<file path="src/rtl/verifica_senha_multi_if.sv">
// Request/result bundle between keypad capture, the multi-slot password checker and lock control.
interface verifica_senha_multi_if #(
    parameter int IN_DIGITS = 20,
    parameter int PW_DIGITS = 12,
    parameter int NUM_PW    = 4
);
    localparam int IDX_W = (NUM_PW > 1) ? $clog2(NUM_PW) : 1;
    localparam int OFF_W = $clog2(IN_DIGITS);

    logic                          valid_in;
    logic                          abort;
    logic [4*IN_DIGITS-1:0]        senha_teste;
    logic [4*PW_DIGITS*NUM_PW-1:0] senha_real;
    logic [NUM_PW-1:0]             pw_en;
    logic                          busy;
    logic                          done;
    logic                          senha_ok;
    logic [IDX_W-1:0]              match_idx;
    logic [OFF_W-1:0]              match_off;

    modport master (
        output valid_in, abort, senha_teste, senha_real, pw_en,
        input  busy, done, senha_ok, match_idx, match_off
    );

    modport slave (
        input  valid_in, abort, senha_teste, senha_real, pw_en,
        output busy, done, senha_ok, match_idx, match_off
    );
endinterface

</file>
<file path="src/rtl/verifica_senha_multi.sv">
// Multi-slot password checker: snapshots the entered digits and slides every enabled
// stored password over them, lowest slot first, then lowest offset first.
module verifica_senha_multi #(
    parameter int IN_DIGITS = 20,
    parameter int PW_DIGITS = 12,
    parameter int MIN_LEN   = 4,
    parameter int NUM_PW    = 4
) (
    input logic                   clk,
    input logic                   rst,
    verifica_senha_multi_if.slave bus
);
    localparam int IDX_W = (NUM_PW > 1) ? $clog2(NUM_PW) : 1;
    localparam int OFF_W = $clog2(IN_DIGITS);
    localparam int LEN_W = $clog2(PW_DIGITS + 1);
    localparam int PW_W  = 4 * PW_DIGITS;

    typedef enum logic [1:0] {S_IDLE, S_LEN, S_SCAN, S_DONE} state_t;

    state_t                 state_q, state_d;
    logic [IDX_W-1:0]       slot_q, slot_d;
    logic [OFF_W-1:0]       off_q, off_d;
    logic [LEN_W-1:0]       len_q, len_d;
    logic                   busy_q, busy_d;
    logic                   done_q, done_d;
    logic                   ok_q, ok_d;
    logic [IDX_W-1:0]       idx_q, idx_d;
    logic [OFF_W-1:0]       moff_q, moff_d;
    logic                   snap;

    logic [4*IN_DIGITS-1:0] teste_q;
    logic [PW_W*NUM_PW-1:0] real_q;
    logic [NUM_PW-1:0]      en_q;

    logic [PW_W-1:0]        cur_pw;
    logic                   cur_en;
    logic [LEN_W-1:0]       cur_len;
    logic [PW_W-1:0]        win;
    logic                   cur_valid, cur_match, last_slot, last_off;

    // Slot selection via constant-index mux keeps every select statically bounded.
    always_comb begin
        cur_pw = '1;
        cur_en = 1'b0;
        for (int s = 0; s < NUM_PW; s++) begin
            if (slot_q == IDX_W'(s)) begin
                cur_pw = real_q[s*PW_W +: PW_W];
                cur_en = en_q[s];
            end
        end
    end

    // Length = index of the first 4'hF; scanning downwards lets the lowest one win.
    always_comb begin
        cur_len = LEN_W'(PW_DIGITS);
        for (int i = PW_DIGITS - 1; i >= 0; i--) begin
            if (cur_pw[4*i +: 4] == 4'hF) cur_len = LEN_W'(i);
        end
    end

    // Window of the entered digits starting at the current offset; o+i is int-wide, so it never wraps.
    always_comb begin
        win       = '1;
        cur_match = 1'b1;
        for (int o = 0; o < IN_DIGITS; o++) begin
            if (off_q == OFF_W'(o)) begin
                for (int i = 0; i < PW_DIGITS; i++) begin
                    if (o + i < IN_DIGITS) win[4*i +: 4] = teste_q[4*(o+i) +: 4];
                end
            end
        end
        for (int i = 0; i < PW_DIGITS; i++) begin
            if (i < int'(len_q) && cur_pw[4*i +: 4] != win[4*i +: 4]) cur_match = 1'b0;
        end
    end

    assign cur_valid = cur_en && (int'(cur_len) >= MIN_LEN) && (int'(cur_len) <= IN_DIGITS);
    assign last_slot = (int'(slot_q) == NUM_PW - 1);
    assign last_off  = (int'(off_q) == IN_DIGITS - int'(len_q));

    // NOTE: every variable gets a default before the case so no path infers a latch.
    always_comb begin
        state_d = state_q;
        slot_d  = slot_q;
        off_d   = off_q;
        len_d   = len_q;
        busy_d  = busy_q;
        done_d  = 1'b0;
        ok_d    = ok_q;
        idx_d   = idx_q;
        moff_d  = moff_q;
        snap    = 1'b0;
        if (bus.abort) begin
            state_d = S_IDLE;
            busy_d  = 1'b0;
        end else begin
            case (state_q)
                S_IDLE: if (bus.valid_in) begin
                    state_d = S_LEN;
                    slot_d  = '0;
                    off_d   = '0;
                    busy_d  = 1'b1;
                    ok_d    = 1'b0;
                    idx_d   = '0;
                    moff_d  = '0;
                    snap    = 1'b1;
                end
                S_LEN: begin
                    if (cur_valid) begin
                        state_d = S_SCAN;
                        off_d   = '0;
                        len_d   = cur_len;
                    end else if (last_slot) begin
                        state_d = S_DONE;
                        done_d  = 1'b1;
                        busy_d  = 1'b0;
                    end else begin
                        slot_d  = slot_q + 1'b1;
                    end
                end
                S_SCAN: begin
                    if (cur_match) begin
                        state_d = S_DONE;
                        done_d  = 1'b1;
                        busy_d  = 1'b0;
                        ok_d    = 1'b1;
                        idx_d   = slot_q;
                        moff_d  = off_q;
                    end else if (last_off && last_slot) begin
                        state_d = S_DONE;
                        done_d  = 1'b1;
                        busy_d  = 1'b0;
                    end else if (last_off) begin
                        state_d = S_LEN;
                        slot_d  = slot_q + 1'b1;
                    end else begin
                        off_d   = off_q + 1'b1;
                    end
                end
                S_DONE:  state_d = S_IDLE;
                default: state_d = S_IDLE;
            endcase
        end
    end

    // NOTE: sequential state uses non-blocking assignments so all registers update together.
    always_ff @(posedge clk or negedge rst) begin
        if (!rst) begin
            state_q <= S_IDLE;
            slot_q  <= '0;
            off_q   <= '0;
            len_q   <= '0;
            busy_q  <= 1'b0;
            done_q  <= 1'b0;
            ok_q    <= 1'b0;
            idx_q   <= '0;
            moff_q  <= '0;
        end else begin
            state_q <= state_d;
            slot_q  <= slot_d;
            off_q   <= off_d;
            len_q   <= len_d;
            busy_q  <= busy_d;
            done_q  <= done_d;
            ok_q    <= ok_d;
            idx_q   <= idx_d;
            moff_q  <= moff_d;
        end
    end

    // NOTE: the snapshot is plain flops, not a memory, so it is cleared on reset like any register.
    always_ff @(posedge clk or negedge rst) begin
        if (!rst) begin
            teste_q <= '0;
            real_q  <= '0;
            en_q    <= '0;
        end else if (snap) begin
            teste_q <= bus.senha_teste;
            real_q  <= bus.senha_real;
            en_q    <= bus.pw_en;
        end
    end

    assign bus.busy      = busy_q;
    assign bus.done      = done_q;
    assign bus.senha_ok  = ok_q;
    assign bus.match_idx = idx_q;
    assign bus.match_off = moff_q;
endmodule

</file>
<file path="src/flat_wrapper.sv">
// flat-port wrapper written by rule: the top's interface ports become plain ports
module verifica_senha_multi_flat 
#(
    parameter int IN_DIGITS = 20,
    parameter int PW_DIGITS = 12,
    parameter int MIN_LEN   = 4,
    parameter int NUM_PW    = 4
)
  (clk, rst, bus_valid_in, bus_abort, bus_senha_teste, bus_senha_real, bus_pw_en, bus_busy, bus_done, bus_senha_ok, bus_match_idx, bus_match_off);
  verifica_senha_multi_if #(.IN_DIGITS(IN_DIGITS), .PW_DIGITS(PW_DIGITS), .NUM_PW(NUM_PW)) bus_i ();
  input logic clk;
  input logic rst;
  input wire logic [$bits(bus_i.valid_in)-1:0] bus_valid_in;
  input wire logic [$bits(bus_i.abort)-1:0] bus_abort;
  input wire logic [$bits(bus_i.senha_teste)-1:0] bus_senha_teste;
  input wire logic [$bits(bus_i.senha_real)-1:0] bus_senha_real;
  input wire logic [$bits(bus_i.pw_en)-1:0] bus_pw_en;
  output wire logic [$bits(bus_i.busy)-1:0] bus_busy;
  output wire logic [$bits(bus_i.done)-1:0] bus_done;
  output wire logic [$bits(bus_i.senha_ok)-1:0] bus_senha_ok;
  output wire logic [$bits(bus_i.match_idx)-1:0] bus_match_idx;
  output wire logic [$bits(bus_i.match_off)-1:0] bus_match_off;
  assign bus_i.valid_in = bus_valid_in;
  assign bus_i.abort = bus_abort;
  assign bus_i.senha_teste = bus_senha_teste;
  assign bus_i.senha_real = bus_senha_real;
  assign bus_i.pw_en = bus_pw_en;
  assign bus_busy = bus_i.busy;
  assign bus_done = bus_i.done;
  assign bus_senha_ok = bus_i.senha_ok;
  assign bus_match_idx = bus_i.match_idx;
  assign bus_match_off = bus_i.match_off;
  verifica_senha_multi #(.IN_DIGITS(IN_DIGITS), .PW_DIGITS(PW_DIGITS), .MIN_LEN(MIN_LEN), .NUM_PW(NUM_PW)) u_core (.clk(clk), .rst(rst), .bus(bus_i));
endmodule
</file>
<file path="config.mk">
export PLATFORM = ihp-sg13g2
export DESIGN_NAME = verifica_senha_multi_flat
export DESIGN_NICKNAME = d
export VERILOG_FILES = /design/src/rtl/verifica_senha_multi_if.sv /design/src/rtl/verifica_senha_multi.sv /design/src/flat_wrapper.sv
export SDC_FILE = /design/constraint.sdc
export NUM_CORES = 1
export LEC_CHECK = 0
export BUFFER_PORTS_ARGS = -buffer_cell sg13g2_buf_2
export CORE_ASPECT_RATIO = 0.7
export CORE_MARGIN = 24
export CORE_UTILIZATION = 60
export DETAILED_ROUTE_END_ITERATION = 16
export PLACE_DENSITY = 0.83
export SLEW_MARGIN = 20
export SYNTH_ARGS = -nofsm -noshare
export SYNTH_HDL_FRONTEND = slang
export SYNTH_SLANG_ARGS = --single-unit
</file>
<file path="constraint.sdc">
create_clock -name clk -period 2.76 [get_ports clk]
set_clock_uncertainty 0.2 [all_clocks]
set_input_delay 0.828 -clock clk [delete_from_list [all_inputs] [get_ports clk]]
set_output_delay 0.828 -clock clk [all_outputs]
set_load 0.01 [all_outputs]
</file>
==> results.py <==
metrics = {
    "run_status": {
        "status": "finished with violations",
        "violations": "design-rule violations, negative setup slack",
    },
    "setup_path": {
        "critPathMaxStageDelay_ns": 0.36,
        "end_kind": "flop",
        "slowest_stage": "nor4_2",
        "critPathArrivalTime_ns": 3.35,
        "crit_chain": "buf_8, buf_2, buf_8, nand2b_1, buf_2, nor2_1, a22oi_1, o21ai_1, nor4_2, buf_2, mux2_1, nand4_1, nor4_2, buf_2, a21oi_2, nor4_2, buf_2, buf_2, buf_8, a21oi_2, o21ai_1",
        "crit_required_ns": 2.70,
        "path_common_cell": "buf_2",
        "start_kind": "flop",
        "cp_max_fo": 7,
        "crit_family": "simple AND/OR/NAND/NOR gates",
        "critPathBufInv": 9,
        "worst-setup-path-type": "reg -> reg",
    },
    "pwr": {
        "p_int_w": 0.0166,
        "p_sw_frac": 0.360,
        "power_switching_w": 0.00933,
        "power_frac_comb": 0.459,
        "pwr-share-clk": 0.155,
        "p_leak_nw": 1420,
        "pwr-share-seq": 0.386,
        "ir_drop_mv": 13.6,
        "p_per_area_nw_per_um2": 512,
        "power.total_w": 0.0259,
    },
    "grt": {
        "grt_pass1_wl_um": 215000,
        "grt_pass1_vias": 26200,
        "busiest_layer": "Metal2",
        "grtUsagemetal3": 0.298,
        "antenna_found_initial": 0,
        "grt.overflow.total": 0,
        "grt_use_metal2": 0.413,
        "grt_max_degree": 9,
        "grt_util_metal4": 0.0565,
        "grt_usage": 0.204,
    },
    "logic_synthesis": {
        "synth_cells": 2486,
        "synth_ff_type": "dfrbpq_1",
        "synthTopCellsByArea": "dfrbpq_1 (36%), mux2_1 (15%), o21ai_1 (4.9%), mux4_1 (4.6%), a22oi_1 (3.6%)",
        "synth_xor_area_frac": 0.00827,
        "synth_comb_area_leader": "multiplexers",
        "synthTopCellsByCount": "mux2_1 (340), dfrbpq_1 (299), o21ai_1 (219)",
        "synth_compound_area_frac": 0.146,
        "ys_warn_count": 1,
        "ys_types": 38,
        "synth-simple-area-share": 0.180,
        "yosysTopAreaCell": "dfrbpq_1",
        "synth_top_area_share": 0.363,
        "ys_ff_latch": 299,
        "synth.avg_cell_area_um2": 16.2,
        "synth_area_um2": 40400,
        "synth.most_common_cell": "mux2_1",
        "ys_seq_area_frac": 0.363,
        "synthesis.nets": 2766,
        "synthMuxAreaShare": 0.199,
    },
    "timing": {
        "setup_viol": 19,
        "fmax_ghz": 0.294,
        "slew-limit-headroom": 0.818,
        "drv_fanout": 0,
        "layout_min_cycle_time_ns": 3.40,
        "maxSlewViolCount": 0,
        "finalHoldViolCount": 0,
        "fin_crit_sh": 1.23,
        "finalSetupTns_ns": -10.66,
        "layout_setup_ws_ns": -0.644,
        "grt_setup_unrepaired": "true",
        "worstMarginPinSlew_ns": 0.457,
    },
    "detailed_routing": {
        "drt_pass1_iterations": 16,
        "ant_nets": 0,
        "initialDrtViolationCount": 4678,
        "wl_per_cell_um": 46.6,
        "totalWireLength_um": 158000,
        "drc": 2,
        "num_vias": 28400,
        "vias_per_cell": 8.35,
    },
    "clock_tree": {
        "cts_sinks": 299,
        "cts_tree": "built",
        "insertion_delay_ns": 0.30,
        "numCtsBuffers": 47,
        "cts_max_level": 3,
        "cts_buffer_depth": 3,
        "path_clk_slew_ns": 0.02,
        "clockRootBuffer": "buf_16",
    },
    "layout": {
        "final_nets": 3679,
        "drive_gt1_frac": 0.206,
        "area_delta_synth_final_pct": 25.4,
        "fin_cells": 3400,
        "antennaDiodeCount": 0,
        "nFillCells": 2435,
    },
    "placed_design": {
        "hpwl_um": 121000,
        "dp_worst_setup_slack_ns": -0.436,
        "gp_congestion": 0.849,
        "io_buffers": 289,
        "post-place-cells": 3295,
    },
    "floorplanning": {
        "dieArea_um2": 94900,
        "row_count": 56,
        "ios": 290,
        "start_util": 0.616,
        "num_tap_cells": 0,
        "die_w_um": 358,
        "die_h_um": 265,
        "core-area_um2": 65500,
    },
    "hold_path": {
        "hold_path_class": "reg -> reg",
    },
    "run": {
        "drv_cap": 0,
    },
}
==> power groups by stage <==
| stage | logic [W] | clock network, W | registers [W] |
|---|---|---|---|
| global placement | 0.0103 | 0 | 0.00976 |
| CTS | 0.0111 | 0.00398 | 0.00992 |
| floorplan | 0.00715 | 0 | 0.00909 |
| detailed placement | 0.0107 | 0 | 0.00991 |
| global route | 0.0120 | 0.00416 | 0.0101 |
| finish | 0.0119 | 0.00401 | 0.0100 |
==> placed cells by master, fill, tap and decap left out, types with 8 or more instances in the layout <==
master / instances
nand3b_1: 22
nor2b_1: 41
a21o_1: 32
a21oi_1: 101
dfrbpq_1: 294
and4_1: 10
nand4_1: 49
or2_1: 29
and2_1: 35
or4_1: 8
buf_4: 38
or3_1: 17
mux4_1: 49
nor3_2: 13
nand2b_1: 70
a22oi_1: 134
nor4_1: 22
nand2_1: 134
nor3_1: 83
nor4_2: 14
nor2_1: 145
buf_2: 444
inv_1: 91
xnor2_1: 14
buf_16: 58
a221oi_1: 73
nor2_2: 17
o21ai_1: 219
xor2_1: 9
buf_1: 605
a21oi_2: 9
nand3_1: 68
buf_8: 87
mux2_1: 339
==> stage by stage <==
stage | cell area (um^2) | hold WS [ns] | utilization
final | 50600 | 0.117 | 0.772
after global routing | 50600 | 0.127 | 0.772
after CTS | 50100 | 0.118 | 0.764
after detailed placement | 47300 | 0.110 | 0.721
after global placement | 47200 | 0.108 | 0.721
after floorplan | 40400 | 0.0970 | -
==> final cells by class <==
class / instances / area [um^2] / area share
Timing Repair Buffer: 1182 / 11400 / 0.225
Sequential cell: 299 / 14700 / 0.290
Clock buffer: 50 / 2270 / 0.0448
Inverter: 93 / 513 / 0.0101
Multi-Input combinational cell: 1776 / 21800 / 0.430
==> final timing paths <==
path	startpoint	endpoint	slack [ns]	depth (start not counted)
min reg2reg	u_core.teste_q[0]	u_core.teste_q[0]	0.12	1
max	u_core.off_q[3]	u_core.off_q[0]	-0.64	21
max in group asynchronous	rst	u_core.en_q[0]	0.90	4
max reg2reg	u_core.off_q[3]	u_core.off_q[0]	-0.64	21
min in group asynchronous	rst	u_core.real_q[35]	0.77	2
min	u_core.teste_q[0]	u_core.teste_q[0]	0.12	1
==> cells by family (layout without fill, tap and decap cells) <==
logic type	count (synthesis)	in the layout
AOI/OAI and AO/OA	568	568
buffers and inverters	411	1325
DFF	299	299
and+or+nand+nor	796	796
muxes	389	389
xor gates and xnor gates	23	23
==> per-layer routing <==
layer,up-vias,routed length [um]
Metal5,-,17000
Metal1,11100,-
Metal2,12100,55000
Metal3,3848,58900
Metal4,1364,27500
==> flip-flops by register name, indices dropped and copies added, names as in the netlist <==
register	cells
u_core.real_q	192
u_core.bus.busy	1
u_core.state_q	2
u_core.slot_q	2
u_core.bus.done	1
u_core.en_q	4
u_core.bus.match_off	5
u_core.teste_q	80
u_core.bus.senha_ok	1
u_core.bus.match_idx	2
u_core.off_q	5
u_core.len_q	4
==> what timing repair did <==
item,in CTS,in global routing
hold endpoints to repair,0,0
setup buffers,34,23
pin swaps,52,25
resized for setup,55,45
hold buffers,0,0
endpoints found under the setup margin,20,21
Note: power is estimated with default switching activity, not from simulation.
